<file path="config.mk">
export PLATFORM = ihp-sg13g2
export DESIGN_NAME = vga_sync_flat
export DESIGN_NICKNAME = d
export VERILOG_FILES = /design/src/rtl/vga_timing_pkg.sv /design/src/rtl/vga_sync_if.sv /design/src/rtl/pixel_tick_gen.sv /design/src/rtl/vga_sync.sv /design/src/flat_wrapper.sv
export SDC_FILE = /design/constraint.sdc
export NUM_CORES = 1
export LEC_CHECK = 0
export BUFFER_PORTS_ARGS = -buffer_cell sg13g2_buf_2
export CORE_UTILIZATION = 55
export DETAILED_ROUTE_END_ITERATION = 7
export HOLD_SLACK_MARGIN = 0.08
export PLACE_DENSITY_LB_ADDON = 0.1
export SYNTH_ARGS = -nofsm -noshare
export SYNTH_HDL_FRONTEND = slang
export SYNTH_SLANG_ARGS = --single-unit
export TNS_END_PERCENT = 50
</file>
<file path="constraint.sdc">
create_clock -name clk -period 1.6 [get_ports clk]
set_clock_uncertainty 0.05 [all_clocks]
set_input_delay 0.32 -clock clk [delete_from_list [all_inputs] [get_ports clk]]
set_output_delay 0.32 -clock clk [all_outputs]
set_load 0.05 [all_outputs]
</file>
<file path="src/rtl/vga_timing_pkg.sv">
// Shared VGA timing defaults (640x480@60) and the small types used by the sync generator.
package vga_timing_pkg;

    localparam int unsigned DEF_H_DISP   = 640;
    localparam int unsigned DEF_H_FP     = 16;
    localparam int unsigned DEF_H_SYNC   = 96;
    localparam int unsigned DEF_H_BP     = 48;
    localparam int unsigned DEF_V_DISP   = 480;
    localparam int unsigned DEF_V_FP     = 10;
    localparam int unsigned DEF_V_SYNC   = 2;
    localparam int unsigned DEF_V_BP     = 33;
    localparam int unsigned DEF_TICK_DIV = 4;

    localparam int unsigned DEF_H_TOTAL = DEF_H_DISP + DEF_H_FP + DEF_H_SYNC + DEF_H_BP;
    localparam int unsigned DEF_V_TOTAL = DEF_V_DISP + DEF_V_FP + DEF_V_SYNC + DEF_V_BP;

    localparam int unsigned CNT_W = 10;

    typedef logic [CNT_W-1:0] cnt_t;

    typedef struct packed {
        cnt_t x;
        cnt_t y;
    } vga_pos_t;

    typedef struct packed {
        logic hsync;
        logic vsync;
    } sync_t;

    // Inclusive window test used for the sync pulse regions.
    function automatic logic in_range(cnt_t v, cnt_t lo, cnt_t hi);
        return (v >= lo) && (v <= hi);
    endfunction

endpackage

</file>
<file path="src/rtl/vga_sync_if.sv">
// Video timing bundle driven by vga_sync and consumed by the pixel/graphics logic.
interface vga_sync_if;
    import vga_timing_pkg::*;

    logic hsync;
    logic vsync;
    logic video_on;
    logic p_tick;
    logic frame_tick;
    cnt_t pixel_x;
    cnt_t pixel_y;

    modport master (
        output hsync, vsync, video_on, p_tick, frame_tick, pixel_x, pixel_y
    );

    modport slave (
        input hsync, vsync, video_on, p_tick, frame_tick, pixel_x, pixel_y
    );

endinterface

</file>
<file path="src/rtl/pixel_tick_gen.sv">
// Mod-TICK_DIV divider producing a one-clk pixel enable on its terminal count.
module pixel_tick_gen #(
    parameter int unsigned TICK_DIV = 4
) (
    input  logic clk,
    input  logic reset,
    output logic p_tick
);

    localparam int unsigned DIV_W = (TICK_DIV > 1) ? $clog2(TICK_DIV) : 1;
    localparam logic [DIV_W-1:0] DIV_LAST = DIV_W'(TICK_DIV - 1);

    logic [DIV_W-1:0] div_q;
    logic [DIV_W-1:0] div_d;

    always_comb begin
        div_d = div_q + DIV_W'(1);
        if (div_q == DIV_LAST) begin
            div_d = '0;
        end
    end

    always_ff @(posedge clk) begin
        if (reset) begin
            div_q <= '0;
        end else begin
            div_q <= div_d;
        end
    end

    assign p_tick = (div_q == DIV_LAST);

endmodule

</file>
<file path="src/rtl/vga_sync.sv">
// VGA raster timing: pixel/line counters, registered sync pulses and frame strobe.
module vga_sync
    import vga_timing_pkg::*;
#(
    parameter int unsigned H_DISP   = DEF_H_DISP,
    parameter int unsigned H_FP     = DEF_H_FP,
    parameter int unsigned H_SYNC   = DEF_H_SYNC,
    parameter int unsigned H_BP     = DEF_H_BP,
    parameter int unsigned V_DISP   = DEF_V_DISP,
    parameter int unsigned V_FP     = DEF_V_FP,
    parameter int unsigned V_SYNC   = DEF_V_SYNC,
    parameter int unsigned V_BP     = DEF_V_BP,
    parameter int unsigned TICK_DIV = DEF_TICK_DIV
) (
    input  logic           clk,
    input  logic           reset,
    vga_sync_if.master     vga
);

    localparam int unsigned H_TOTAL  = H_DISP + H_FP + H_SYNC + H_BP;
    localparam int unsigned V_TOTAL  = V_DISP + V_FP + V_SYNC + V_BP;
    localparam int unsigned HS_START = H_DISP + H_FP;
    localparam int unsigned HS_END   = HS_START + H_SYNC - 1;
    localparam int unsigned VS_START = V_DISP + V_FP;
    localparam int unsigned VS_END   = VS_START + V_SYNC - 1;

    logic     p_tick;
    vga_pos_t pos_q;
    vga_pos_t pos_d;
    sync_t    sync_q;
    sync_t    sync_d;

    pixel_tick_gen #(
        .TICK_DIV (TICK_DIV)
    ) u_pixel_tick_gen (
        .clk    (clk),
        .reset  (reset),
        .p_tick (p_tick)
    );

    // Sync levels are computed from the next count so they line up with pixel_x/pixel_y.
    always_comb begin
        pos_d = pos_q;
        if (p_tick) begin
            if (pos_q.x == CNT_W'(H_TOTAL - 1)) begin
                pos_d.x = '0;
                if (pos_q.y == CNT_W'(V_TOTAL - 1)) begin
                    pos_d.y = '0;
                end else begin
                    pos_d.y = pos_q.y + CNT_W'(1);
                end
            end else begin
                pos_d.x = pos_q.x + CNT_W'(1);
            end
        end
        sync_d.hsync = ~in_range(pos_d.x, CNT_W'(HS_START), CNT_W'(HS_END));
        sync_d.vsync = ~in_range(pos_d.y, CNT_W'(VS_START), CNT_W'(VS_END));
    end

    always_ff @(posedge clk) begin
        if (reset) begin
            pos_q  <= '0;
            sync_q <= '{hsync: 1'b1, vsync: 1'b1};
        end else begin
            pos_q  <= pos_d;
            sync_q <= sync_d;
        end
    end

    assign vga.pixel_x    = pos_q.x;
    assign vga.pixel_y    = pos_q.y;
    assign vga.hsync      = sync_q.hsync;
    assign vga.vsync      = sync_q.vsync;
    assign vga.p_tick     = p_tick;
    assign vga.video_on   = (pos_q.x < CNT_W'(H_DISP)) && (pos_q.y < CNT_W'(V_DISP));
    assign vga.frame_tick = p_tick && (pos_q.x == CNT_W'(H_DISP - 1))
                                   && (pos_q.y == CNT_W'(V_DISP - 1));

endmodule

</file>
<file path="src/flat_wrapper.sv">
// flat-port wrapper written by rule: the top's interface ports become plain ports
module vga_sync_flat import vga_timing_pkg::*;
#(
    parameter int unsigned H_DISP   = DEF_H_DISP,
    parameter int unsigned H_FP     = DEF_H_FP,
    parameter int unsigned H_SYNC   = DEF_H_SYNC,
    parameter int unsigned H_BP     = DEF_H_BP,
    parameter int unsigned V_DISP   = DEF_V_DISP,
    parameter int unsigned V_FP     = DEF_V_FP,
    parameter int unsigned V_SYNC   = DEF_V_SYNC,
    parameter int unsigned V_BP     = DEF_V_BP,
    parameter int unsigned TICK_DIV = DEF_TICK_DIV
)
  (clk, reset, vga_hsync, vga_vsync, vga_video_on, vga_p_tick, vga_frame_tick, vga_pixel_x, vga_pixel_y);
  vga_sync_if vga_i ();
  input  logic clk;
  input  logic reset;
  output wire logic [$bits(vga_i.hsync)-1:0] vga_hsync;
  output wire logic [$bits(vga_i.vsync)-1:0] vga_vsync;
  output wire logic [$bits(vga_i.video_on)-1:0] vga_video_on;
  output wire logic [$bits(vga_i.p_tick)-1:0] vga_p_tick;
  output wire logic [$bits(vga_i.frame_tick)-1:0] vga_frame_tick;
  output wire logic [$bits(vga_i.pixel_x)-1:0] vga_pixel_x;
  output wire logic [$bits(vga_i.pixel_y)-1:0] vga_pixel_y;
  assign vga_hsync = vga_i.hsync;
  assign vga_vsync = vga_i.vsync;
  assign vga_video_on = vga_i.video_on;
  assign vga_p_tick = vga_i.p_tick;
  assign vga_frame_tick = vga_i.frame_tick;
  assign vga_pixel_x = vga_i.pixel_x;
  assign vga_pixel_y = vga_i.pixel_y;
  vga_sync #(.H_DISP(H_DISP), .H_FP(H_FP), .H_SYNC(H_SYNC), .H_BP(H_BP), .V_DISP(V_DISP), .V_FP(V_FP), .V_SYNC(V_SYNC), .V_BP(V_BP), .TICK_DIV(TICK_DIV)) u_core (.clk(clk), .reset(reset), .vga(vga_i));
endmodule
</file>
<file path="ihp-sg13g2_excerpts/config.mk">
# From ihp-sg13g2/config.mk (excerpt)
# The design's config.mk overrides what is set with ?=.
export DONT_USE_CELLS += \
sg13g2_lgcp_1 \
sg13g2_sighold \
sg13g2_slgcp_1 \
sg13g2_dfrbp_2
export CORE_MARGIN ?= 17.5
export PLACE_DENSITY ?= 0.65
export MIN_ROUTING_LAYER    ?= Metal2
export MAX_ROUTING_LAYER    ?= Metal5
</file>
<file path="ihp-sg13g2_excerpts/tech.lef">
# From ihp-sg13g2/lef/sg13g2_tech.lef (excerpt)
LAYER Metal1
  TYPE ROUTING ;
  DIRECTION HORIZONTAL ;
  PITCH 0.42 ;
  WIDTH 0.16 ;
END Metal1
LAYER Metal2
  TYPE ROUTING ;
  DIRECTION VERTICAL ;
  PITCH 0.48 ;
  WIDTH 0.20 ;
END Metal2
LAYER Metal3
  TYPE ROUTING ;
  DIRECTION HORIZONTAL ;
  PITCH 0.42 ;
  WIDTH 0.20 ;
END Metal3
LAYER Metal4
  TYPE ROUTING ;
  DIRECTION VERTICAL ;
  PITCH 0.48 ;
  WIDTH 0.20 ;
END Metal4
LAYER Metal5
  TYPE ROUTING ;
  DIRECTION HORIZONTAL ;
  PITCH 0.42 ;
  WIDTH 0.20 ;
END Metal5
# From ihp-sg13g2/lef/sg13g2_stdcell.lef (excerpt)
SITE CoreSite
  CLASS CORE ;
  SIZE 0.48 BY 3.78 ;
END CoreSite
</file>
<file path="ihp-sg13g2_excerpts/setRC.tcl">
# From ihp-sg13g2/setRC.tcl (excerpt)
# Resistance in kohm and capacitance in pF, per um of wire. Final timing uses extracted values instead.
set_layer_rc -layer Metal2 -resistance 2.53519E-03 -capacitance 1.69121E-04
set_layer_rc -layer Metal3 -resistance 1.54329E-03 -capacitance 1.82832E-04
set_layer_rc -layer Metal4 -resistance 6.31424E-04 -capacitance 1.66454E-04
set_layer_rc -layer Metal5 -resistance 6.84051E-04 -capacitance 8.57431E-05
set_wire_rc -signal -resistance 2.07259E-03 -capacitance 1.73072E-04
set_wire_rc -clock -resistance 2.48603E-03 -capacitance 1.44812E-04
</file>
<file path="ihp-sg13g2_excerpts/cells.lib">
/* Parts of the Liberty data used for synthesis and timing (excerpt, values as in the source).
   Cells: for some kinds of gate, the type with the most total area after synthesis (run 1). Some
   cells of the worst setup path after synthesis (run 1) are included. Some of that path's arcs have
   their delay table, in full. Everything else is left out. */
/* ihp-sg13g2/lib/sg13g2_stdcell_typ_1p20V_25C.lib */
library (sg13g2_stdcell_typ_1p20V_25C) {
  delay_model : table_lookup;
  capacitive_load_unit (1,pf);
  leakage_power_unit : "1pW";
  time_unit : "1ns";
  voltage_unit : "1V";
  input_threshold_pct_fall : 50;
  input_threshold_pct_rise : 50;
  nom_temperature : 25;
  nom_voltage : 1.2;
  output_threshold_pct_fall : 50;
  output_threshold_pct_rise : 50;
  slew_lower_threshold_pct_fall : 20;
  slew_lower_threshold_pct_rise : 20;
  slew_upper_threshold_pct_fall : 80;
  slew_upper_threshold_pct_rise : 80;
  operating_conditions (sg13g2_stdcell_typ_1p20V_25C) {
    process : 1;
    temperature : 25;
    voltage : 1.2;
  }
  lu_table_template (TIMING_DELAY_7x7ds1) {
    variable_1 : input_net_transition;
    variable_2 : total_output_net_capacitance;
  }
  cell (sg13g2_and4_1) {
    area : 14.5152;
    pin (X) {
      direction : "output";
      function : "(A*B*C*D)";
      max_capacitance : 0.3;
      timing () {
        related_pin : "D";
        timing_sense : positive_unate;
        timing_type : combinational;
        cell_rise (TIMING_DELAY_7x7ds1) {
          index_1 ("0.0186, 0.0966, 0.174, 0.3294, 0.6408, 1.263, 2.5074");
          index_2 ("0.001, 0.0234, 0.039, 0.0648, 0.108, 0.18, 0.3");
          values ( \
            "0.139669, 0.222515, 0.268042, 0.340424, 0.460277, 0.659686, 0.992166", \
            "0.167619, 0.250848, 0.296248, 0.368772, 0.488779, 0.688332, 1.02136", \
            "0.188147, 0.272422, 0.317811, 0.390374, 0.51056, 0.710065, 1.04319", \
            "0.219707, 0.306693, 0.352879, 0.425586, 0.545731, 0.74549, 1.07782", \
            "0.266848, 0.358678, 0.406037, 0.478739, 0.599117, 0.799065, 1.13135", \
            "0.328531, 0.433812, 0.482444, 0.556144, 0.67682, 0.876498, 1.209", \
            "0.406744, 0.535035, 0.590055, 0.667628, 0.790693, 0.991839, 1.32368" \
          );
        }
      }
    }
    pin (A) {
      direction : "input";
      capacitance : 0.00236977;
    }
    pin (B) {
      direction : "input";
      capacitance : 0.00249579;
    }
    pin (C) {
      direction : "input";
      capacitance : 0.00249119;
    }
    pin (D) {
      direction : "input";
      capacitance : 0.00249915;
    }
  }
  cell (sg13g2_dfrbpq_1) {
    area : 48.9888;
    cell_leakage_power : 510.516;
    pin (Q) {
      direction : "output";
      function : "IQ";
      max_capacitance : 0.3;
    }
    pin (CLK) {
      direction : "input";
      capacitance : 0.00276968;
    }
    pin (D) {
      direction : "input";
      capacitance : 0.00141962;
    }
    pin (RESET_B) {
      direction : "input";
      capacitance : 0.00508666;
    }
    ff (IQ,IQN) {
      clear : "RESET_B'";
      clocked_on : "CLK";
      next_state : "D";
    }
  }
  cell (sg13g2_nand4_1) {
    area : 10.8864;
    cell_leakage_power : 91.5718;
    pin (Y) {
      direction : "output";
      function : "!(A*B*C*D)";
      max_capacitance : 0.3;
    }
    pin (A) {
      direction : "input";
      capacitance : 0.00287103;
    }
    pin (B) {
      direction : "input";
      capacitance : 0.00301034;
    }
    pin (C) {
      direction : "input";
      capacitance : 0.00302907;
    }
    pin (D) {
      direction : "input";
      capacitance : 0.00299934;
    }
  }
  cell (sg13g2_nor2_1) {
    area : 7.2576;
    cell_leakage_power : 82.9235;
    pin (Y) {
      direction : "output";
      function : "!(A+B)";
      max_capacitance : 0.3;
    }
    pin (A) {
      direction : "input";
      capacitance : 0.00304068;
    }
    pin (B) {
      direction : "input";
      capacitance : 0.00291906;
    }
  }
  cell (sg13g2_nor4_1) {
    area : 10.8864;
    pin (Y) {
      direction : "output";
      function : "!(A+B+C+D)";
      max_capacitance : 0.3;
      timing () {
        related_pin : "B";
        timing_sense : negative_unate;
        timing_type : combinational;
        cell_rise (TIMING_DELAY_7x7ds1) {
          index_1 ("0.0186, 0.0966, 0.174, 0.3294, 0.6408, 1.263, 2.5074");
          index_2 ("0.001, 0.0234, 0.039, 0.0648, 0.108, 0.18, 0.3");
          values ( \
            "0.110973, 0.377816, 0.561058, 0.863887, 1.37066, 2.21586, 3.62286", \
            "0.136035, 0.404107, 0.587948, 0.891238, 1.39861, 2.24406, 3.65119", \
            "0.152795, 0.425111, 0.609337, 0.912966, 1.42021, 2.26533, 3.6744", \
            "0.176436, 0.465207, 0.650311, 0.954239, 1.46609, 2.30749, 3.71512", \
            "0.20601, 0.536736, 0.730395, 1.03846, 1.54689, 2.39279, 3.80151", \
            "0.242056, 0.649116, 0.865109, 1.19216, 1.71385, 2.56176, 3.97013", \
            "0.303205, 0.820733, 1.07775, 1.44935, 2.01475, 2.89457, 4.31428" \
          );
        }
      }
    }
    pin (A) {
      direction : "input";
      capacitance : 0.00298675;
    }
    pin (B) {
      direction : "input";
      capacitance : 0.003003;
    }
    pin (C) {
      direction : "input";
      capacitance : 0.00297233;
    }
    pin (D) {
      direction : "input";
      capacitance : 0.00283259;
    }
  }
  cell (sg13g2_xor2_1) {
    area : 14.5152;
    cell_leakage_power : 184.817;
    pin (X) {
      direction : "output";
      function : "(A^B)";
      max_capacitance : 0.3;
    }
    pin (A) {
      direction : "input";
      capacitance : 0.00574527;
    }
    pin (B) {
      direction : "input";
      capacitance : 0.00513561;
    }
  }
}
</file>
### Word-level counts from Yosys, hierarchy flattened

Index checks and enable logic that the tools add are counted.

* output and inout bits: 25
* input port bits: 2
* word-level logic and storage cells: 31
* bits in writable memories: 0
* bits in latches: 0
* memories kept: 0
* memory bits (read-only): 0
* register bits: 24

* div/mod/pow operators: 0
* reductions and logical operators: 6
* shift-type cells: 0
* bitwise operators: 2
* eq/ne operators: 5
* multiply operators: 0
* add/sub/neg operators: 3
* $lt $le $gt $ge: 6
* multiplexer cells: 4

Operators by type and width (count)
* equality test 10 bit, second input constant: 3
* two-way mux 10 bit: 3
* adder 10 x 1 -> 10 bit, second input constant: 2
* two-way mux 20 bit: 1
* equality test 10 x 9 -> 1 bit, second input constant: 1
* greater-or-equal comparator 10 bit, second input constant: 1
* greater-or-equal comparator 10 x 9 -> 1 bit, second input constant: 1
* <= comparator 10 bit, second input constant: 1
* <= comparator 10 x 9 -> 1 bit, second input constant: 1
* < comparator 10 bit, second input constant: 1
* < comparator 10 x 9 -> 1 bit, second input constant: 1
* logical AND 1 bit: 5
* adder 2 x 1 -> 2 bit, second input constant: 1
* equality test 2 bit, second input constant: 1
* NOT 1 bit: 2
* OR reduction 2 bit: 1

### Logic depth before layout (Yosys ltp)

Gate-level depths: netlist (run 1).

* depth after elaboration: 7
* depth in mapped cells: 6
* depth with buffers taken out: 5

### Hierarchy

A second synthesis (run 1) with hierarchy kept.

* cells, all modules: 139
* area, all modules: 2351.5 µm²

Modules (own cells, without submodules)
* vga_sync: times used 1, seq. area each 1077.8 µm², area each 2208.1 µm², cells an instance 132
* pixel_tick_gen: times used 1, seq. area each 98.0 µm², area each 143.3 µm², cells an instance 7

### Worst setup path after synthesis (run 1)

OpenSTA, ideal clock, no wires.

* kind: reg-to-output
* start point: reg u_core.pos_q (netlist bit u_core.vga.pixel_x[0])
* end point: out vga_frame_tick
* stages on the path, launching flop included: 6
* path buffers: 1
* slack: -393 ps
* data required time: 1230 ps
* data arrival time: 1623 ps
* cells stage by stage: dfrbpq_1 and4_2 and4_1 buf_8 nand2_1 nor4_1

* word-level cells in the longest chain between the ends: 3

Ends and longest elaborated chain
* from (decl): line vga_sync.sv:28 `vga_pos_t pos_q;`
* from (signal assigned): line vga_sync.sv:65 `pos_q <= pos_d;`
* equality test 10 bit: line vga_sync.sv:76 `assign vga.frame_tick = p_tick && (pos_q.x == CNT_W'(H_DISP - 1))`
* logical AND 1 bit: line vga_sync.sv:76
* logical AND 1 bit: line vga_sync.sv:77 `&& (pos_q.y == CNT_W'(V_DISP - 1));`
* to (decl): line flat_wrapper.sv:22 `output wire logic [$bits(vga_i.frame_tick)-1:0] vga_frame_tick;`

No other way between the ends.

### Worst setup path in the final report (run 1)

* start point: reg u_core.u_pixel_tick_gen.div_q[1]
* end point: out vga_frame_tick

* word-level cells in the longest chain between the ends: 3

Ends and longest elaborated chain
* from (decl): line pixel_tick_gen.sv:13 `logic [DIV_W-1:0] div_q;`
* from (signal assigned): line pixel_tick_gen.sv:27 `div_q <= div_d;`
* equality test 2 bit: line pixel_tick_gen.sv:31 `assign p_tick = (div_q == DIV_LAST);`
* logical AND 1 bit: line vga_sync.sv:76
* logical AND 1 bit: line vga_sync.sv:77

No other way between the ends.

### Cells and area after synthesis (run 1), for the excerpt's cell types

Cells by type
* dfrbpq_1: count 24, area 1175.7 µm²
* xor2_1: count 10, area 145.2 µm²
* nor2_1: count 16, area 116.1 µm²
* nand4_1: count 8, area 87.1 µm²
* nor4_1: count 2, area 21.8 µm²
* and4_1: count 1, area 14.5 µm²
* other types (21): count 73, area 743.9 µm²
* total: count 134, area 2304.3 µm²

### Worst setup path after synthesis (run 1), arc by arc

OpenSTA, ideal clock, no wires.

* kind: reg-to-output
* clock arrival at the launching flip-flop: 0.0000 ns

Arc by arc
* dfrbpq_1: pins CLK->Q, transitions rise->rise, input transition 0.0000 ns, load capacitance 0.0610 pF, cell delay 0.3170 ns, arrival at the output 0.3170 ns
* and4_2: pins A->X, transitions rise->rise, input transition 0.2536 ns, load capacitance 0.0170 pF, cell delay 0.2608 ns, arrival at the output 0.5778 ns
* and4_1: pins D->X, transitions rise->rise, input transition 0.0746 ns, load capacitance 0.0087 pF, cell delay 0.1884 ns, arrival at the output 0.7662 ns
* buf_8: pins A->X, transitions rise->rise, input transition 0.0662 ns, load capacitance 0.0245 pF, cell delay 0.0882 ns, arrival at the output 0.8544 ns
* nand2_1: pins A->Y, transitions rise->fall, input transition 0.0278 ns, load capacitance 0.0081 pF, cell delay 0.0632 ns, arrival at the output 0.9176 ns
* nor4_1: pins B->Y, transitions fall->rise, input transition 0.0610 ns, load capacitance 0.0500 pF, cell delay 0.7049 ns, arrival at the output 1.6225 ns

* data arrival time: 1.6225 ns
* data required time: 1.2300 ns
* slack: -0.3925 ns

==> results of run 1 <==
sequential cells by signal, indices dropped and copies added, names as in the netlist:
name / flops
u_core.vga.pixel_x: 10
u_core.vga.vsync: 1
u_core.vga.hsync: 1
u_core.vga.pixel_y: 10
u_core.u_pixel_tick_gen.div_q: 2
cells by family (layout without fill, tap and decap cells):
| family | after synthesis | in the layout | synth area share [%] |
|---|---|---|---|
| AND/OR/NAND/NOR | 72 | 72 | 30.2 |
| flip-flops | 24 | 24 | 51.0 |
| XOR/XNOR | 16 | 16 | 10.1 |
| AO/OA/AOI/OAI | 14 | 14 | 5.83 |
| buffers and inverters | 7 | 45 | 2.60 |
| other | 1 | 24 | 0.315 |
critical path, delay by kind of cell, from the launching register on:
family | cells | cell delay [ns]
and+or+nand+nor | 4 | 0.67
DFF | 1 | 0.21
buffers and inverters | 1 | 0.13
routing by layer:
layer,global-route usage (%),vias up
Metal1,-,586
Metal2,17.3,495
Metal3,9.65,44
Metal4,0.100,0
Metal5,0,-
cell usage after synthesis (all sizes together) (4+ instances only):
library cell | instances | area [um^2]
dfrbpq | 24 | 1180
nor2 | 17 | 127
xor2 | 10 | 145
nor3 | 9 | 81.6
nand2 | 8 | 58.1
nand4 | 8 | 87.1
o21ai | 7 | 63.5
nand3 | 6 | 54.4
xnor2 | 6 | 87.1
a21oi | 5 | 45.4
and2 | 5 | 45.4
inv | 4 | 21.8
or4 | 4 | 58.1
through the flow:
stage          utilization [%]  hold WS (ns)
2_1_floorplan                -         0.215
3_3_place_gp              69.9         0.228
3_5_place_dp              69.9         0.235
4_1_cts                   72.4         0.213
5_1_grt                   72.8         0.190
6_report                  72.8         0.216
layout make-up:
class / instances / area (um^2) / area share (%)
flip-flops and latches: 24 / 1180 / 41.7
clock buffers: 8 / 67.1 / 2.37
repair buffers: 33 / 308 / 10.9
multi-input cells: 102 / 1080 / 38.1
inverters: 4 / 21.8 / 0.769
tie cells: 24 / 174 / 6.15
power by group:
group	switching (mW)	internal, mW
combinational	0.0201	0.00707
clock	0.128	0.0835
sequential	0.00330	0.804
worst max-delay path by stage:
stage                             to                              from  slack, ns  cells past startpoint
4_1_cts               vga_frame_tick  u_core.u_pixel_tick_gen.div_q[1]      0.003                      5
6_report              vga_frame_tick  u_core.u_pixel_tick_gen.div_q[1]       0.02                      5
5_1_grt               vga_frame_tick             u_core.vga.pixel_x[8]      -0.08                      6
3_3_place_gp   u_core.vga.pixel_y[8]  u_core.u_pixel_tick_gen.div_q[0]       0.15                      6
3_5_place_dp   u_core.vga.pixel_y[7]  u_core.u_pixel_tick_gen.div_q[0]       0.10                      6
2_1_floorplan         vga_frame_tick             u_core.vga.pixel_x[1]       0.03                      5
repair_timing:
item | in CTS | in global routing
hold buffers | 0 | 0
setup endpoints to repair | 1 | 4
setup buffers | 1 | 1
resized for setup | 5 | 0
pin swaps | 2 | 0
==> results_dict.tcl, run 1 <==
set metrics [dict create \
    status "complete, no violations" \
    drtPass1Iterations 4 \
    critPathMaxStageDelay_ns 0.22 \
    rsz0062_at_grt "true" \
    min_period_ns 1.58 \
    worstPathRequired_ns 1.23 \
    drive_above_1_share_pct 21.0 \
    place_congestion 0.458 \
    die_area_um2 9950 \
    final_cell_mix "buf_2 (30), tiehi (24), dfrbpq_1 (21), nor2_1 (16), xor2_1 (10)" \
    end_kind "output port" \
    final_nets 196 \
    post_synth_num_cell_types 27 \
    timing.max_cap.violations 0 \
    setup_ws_ns 0.0165 \
    postLayoutCellArea_um2 2830 \
    path_cells "and4_2 -> and4_2 -> nand2_2 -> nor4_2 -> buf_8" \
    whs_endpoint "u_core.vga.pixel_x[5]" \
    nWellTaps 0 \
    hold_start "reset" \
    ant_nets 0 \
    r2r_start "u_core.u_pixel_tick_gen.div_q[1]" \
    yosysWarnings 1 \
    path_clk_slew_ns 0.06 \
    grt_pass1_vias 1129 \
    final_common_cell "buf_2" \
    powerDensity_nw_per_um2 370 \
    tightest_slew_ns 0.352 \
    cts-buffers-inserted 5 \
    grt_pass1_wl_um 7020 \
    rr_worst_depth 8 \
    final_cell_count_no_fill 195 \
    synth_seq_cells 24 \
    vias 1125 \
    syn_inst 134 \
    yosysSeqAreaShare_pct 51.0 \
    routed.top_layer "Metal4" \
    wirelength_um 4230 \
    cts_sinks 24 \
    avgViaCountPerCell 5.77 \
    portBuffers 26 \
    crit_path_frequent_cell "and4_2" \
    grt_start_max_net_pins 9 \
    place_area_um2 2720 \
    r2r_end "u_core.vga.pixel_y[7]" \
    power_mw 1.05 \
    ir_drop_mv 7.95 \
    detail_route.drc_violations 0 \
    cp.arrival_ns 1.21 \
    hold_violations 0 \
    leakagePower_nw 78.4 \
    metal4_length_um 195 \
    finalMaxSlewViolations 0 \
    overflow 0 \
    track_usage_pct 6.52 \
    die-width_um 99.7 \
    crit_fanout 5 \
    core_area_um2 3890 \
    initial_core_util_pct 59.2 \
    clock-root-buffer "buf_2" \
    diodes 0 \
    tritoncts "done" \
    synth_area_um2 2300 \
    synthFlopType "dfrbpq_1" \
    critPathLaunchType "flop" \
    relSlewSlack_pct 86.0 \
    clk_latency_ns 0.20 \
    drt-metal2-wl_um 2280 \
    post-place-cells 185 \
    dp_hpwl_um 3300 \
    max_freq_mhz 632 \
    ios 27 \
    drv_fanout 0 \
    slowest_stage "and4_2" \
    holdPathStages 2 \
    setup_viol 0 \
    wl_metal3_um 1760 \
    finalCritPeriodShare_pct 99.0 \
    avgRoutedWirePerCell_um 21.7 \
    areaGrowthSynthToFinish_pct 22.8 \
    place_ws_ns 0.100 \
    clk_path_buf_depth 2 \
    rows 16 \
    synth.avg_cell_area_um2 17.2 \
    path_class "flop to output port" \
    htreeDepth 2 \
    hp-class "primary input to flop" \
    num-fill-cells 191 \
    antenna_found_initial 0 \
    rrSetupSlack_ns 0.08 \
    die_h_um 99.7 \
    fin_setup_tns_ns 0 \
    drtIter0Drc 45 \
]
No activity file was read; power rests on OpenSTA's default activity.
==> run 2: changes to the inputs <==
--- a/config.mk
+++ b/config.mk
@@ -6,10 +6,12 @@
 export NUM_CORES = 1
 export LEC_CHECK = 0
 export BUFFER_PORTS_ARGS = -buffer_cell sg13g2_buf_2
-export CORE_UTILIZATION = 55
+export CELL_PAD_IN_SITES_DETAIL_PLACEMENT = 0
+export CELL_PAD_IN_SITES_GLOBAL_PLACEMENT = 1
+export CORE_UTILIZATION = 44
 export DETAILED_ROUTE_END_ITERATION = 7
 export HOLD_SLACK_MARGIN = 0.08
-export PLACE_DENSITY_LB_ADDON = 0.1
+export PLACE_DENSITY = 0.87
 export SYNTH_ARGS = -nofsm -noshare
 export SYNTH_HDL_FRONTEND = slang
 export SYNTH_SLANG_ARGS = --single-unit
==> run 2 against run 1 <==
Compared with the run above: sequential cell count stayed put; worst hold slack better by 0.028 ns; core utilization is 14 points lower; critical endpoint unchanged.
==> results_dict.tcl, run 2 (synthesis gave the netlist of run 1 again) <==
set metrics [dict create \
    clk_path_buf_depth 2 \
    max_freq_mhz 644 \
    grt_pass1_vias 1086 \
    rrSetupSlack_ns 0.17 \
    r2r_end "u_core.vga.vsync" \
    ir_drop_mv 2.82 \
    status "complete, no violations" \
    drtPass1Iterations 3 \
    num-fill-cells 263 \
    setup_viol 0 \
    tightest_slew_ns 0.310 \
    crit_fanout 5 \
    hold_violations 0 \
    path_clk_slew_ns 0.04 \
    relSlewSlack_pct 87.6 \
    htreeDepth 2 \
    die_h_um 107 \
    cp.arrival_ns 1.18 \
    die_area_um2 11500 \
    ios 27 \
    path_class "flop to output port" \
    core_area_um2 4900 \
    critPathLaunchType "flop" \
    rsz0062_at_grt "true" \
    endpoint "vga_frame_tick" \
    powerDensity_nw_per_um2 384 \
    timing.max_cap.violations 0 \
    track_usage_pct 5.32 \
    rows 18 \
    dp_hpwl_um 3230 \
    vias 1097 \
    finalMaxSlewViolations 0 \
    final_util_pct 58.5 \
    wirelength_um 4190 \
    drive_above_1_share_pct 20.9 \
    nWellTaps 0 \
    rr_worst_depth 6 \
    drtIter0Drc 66 \
    clock-root-buffer "buf_4" \
    final_common_cell "buf_2" \
    areaGrowthSynthToFinish_pct 24.3 \
    place_congestion 0.489 \
    die-width_um 107 \
    end_kind "output port" \
    tritoncts "done" \
    initial_core_util_pct 47.0 \
    cts-buffers-inserted 5 \
    avgRoutedWirePerCell_um 21.4 \
    min_period_ns 1.55 \
    portBuffers 26 \
    overflow 0 \
    avgViaCountPerCell 5.60 \
    hp-class "primary input to flop" \
    cts_sinks 24 \
    ant_nets 0 \
    worstPathRequired_ns 1.23 \
    fin_hold_ws_ns 0.244 \
    diodes 0 \
    grt_pass1_wl_um 6600 \
    clk_latency_ns 0.19 \
    final_nets 197 \
    detail_route.drc_violations 0 \
    startpoint "u_core.u_pixel_tick_gen.div_q[0]" \
    drv_fanout 0 \
    grt_start_max_net_pins 9 \
    final_cell_mix "buf_2 (26), tiehi (24), dfrbpq_1 (22), nor2_1 (16), xor2_1 (10)" \
    r2r_start "u_core.u_pixel_tick_gen.div_q[0]" \
    leakagePower_nw 140 \
    finalCritPeriodShare_pct 97.1 \
    antenna_found_initial 0 \
]
-- run 2: changes by cell type in the layout (fill, tap and decap cells not counted) --
cell	change
dfrbpq_1	+1
dfrbpq_2	-1
buf_4	+5
buf_2	-4
-- run 2: cell type report --
class	instances	area, um^2	share of cell area, %
Tie cell	24	174	6.08
Sequential cell	24	1180	41.2
Timing Repair Buffer	34	318	11.1
Clock buffer	8	94.3	3.29
Multi-Input combinational cell	102	1080	37.6
Inverter	4	21.8	0.760
-- run 2: routing by layer --
layer,vias up,routed length [um],GRT usage (%)
Metal5,-,0,0
Metal4,0,58,0
Metal3,10,1790,7.85
Metal2,495,2340,14.2
Metal1,592,-,-
-- run 2: how the worst min path moves through the flow --
stage / start / to / slack [ns] / cells past startpoint
6_report: reset / u_core.vga.pixel_x[5] / 0.24 / 2
2_1_floorplan: u_core.u_pixel_tick_gen.div_q[0] / u_core.u_pixel_tick_gen.div_q[0] / 0.21 / 1
3_3_place_gp: u_core.u_pixel_tick_gen.div_q[0] / u_core.u_pixel_tick_gen.div_q[0] / 0.23 / 1
5_1_grt: reset / u_core.vga.pixel_x[8] / 0.23 / 2
4_1_cts: reset / u_core.vga.pixel_x[8] / 0.24 / 2
3_5_place_dp: u_core.u_pixel_tick_gen.div_q[0] / u_core.u_pixel_tick_gen.div_q[0] / 0.24 / 1
-- run 2: repair_timing --
action                                  in CTS  in global routing
endpoints found under the setup margin       1                  3
pin swaps                                    1                  1
hold buffers                                 0                  0
resized for setup                            4                  0
setup buffers                                1                  2
-- run 2: power breakdown --
part / total, mW / switching, mW / internal, mW
clock network: 0.261 / 0.125 / 0.136
registers: 0.813 / 0.00352 / 0.809
logic: 0.0274 / 0.0203 / 0.00705
total: 1.10 / 0.148 / 0.953
-- run 2: metrics by stage --
step | instances | power [mW] | setup slack (ns) | cell area [um^2] | setup TNS (ns)
final | 196 | 1.10 | 0.0465 | 2860 | 0
after global routing | 196 | 1.14 | -0.0216 | 2860 | -0.0216
after CTS | 194 | 1.11 | 0.0419 | 2840 | 0
after detailed placement | 185 | 0.850 | 0.113 | 2720 | 0
after global placement | 185 | 0.849 | 0.149 | 2720 | 0
after floorplan | 157 | 0.842 | 0.0262 | 2490 | 0
-- run 2: worst max-delay path: stages, from the launching register on --
cell and delay, ns:
dfrbpq_1 0.22, and4_2 0.24, and4_2 0.21, nand2_2 0.07
nor4_2 0.13, buf_8 0.13
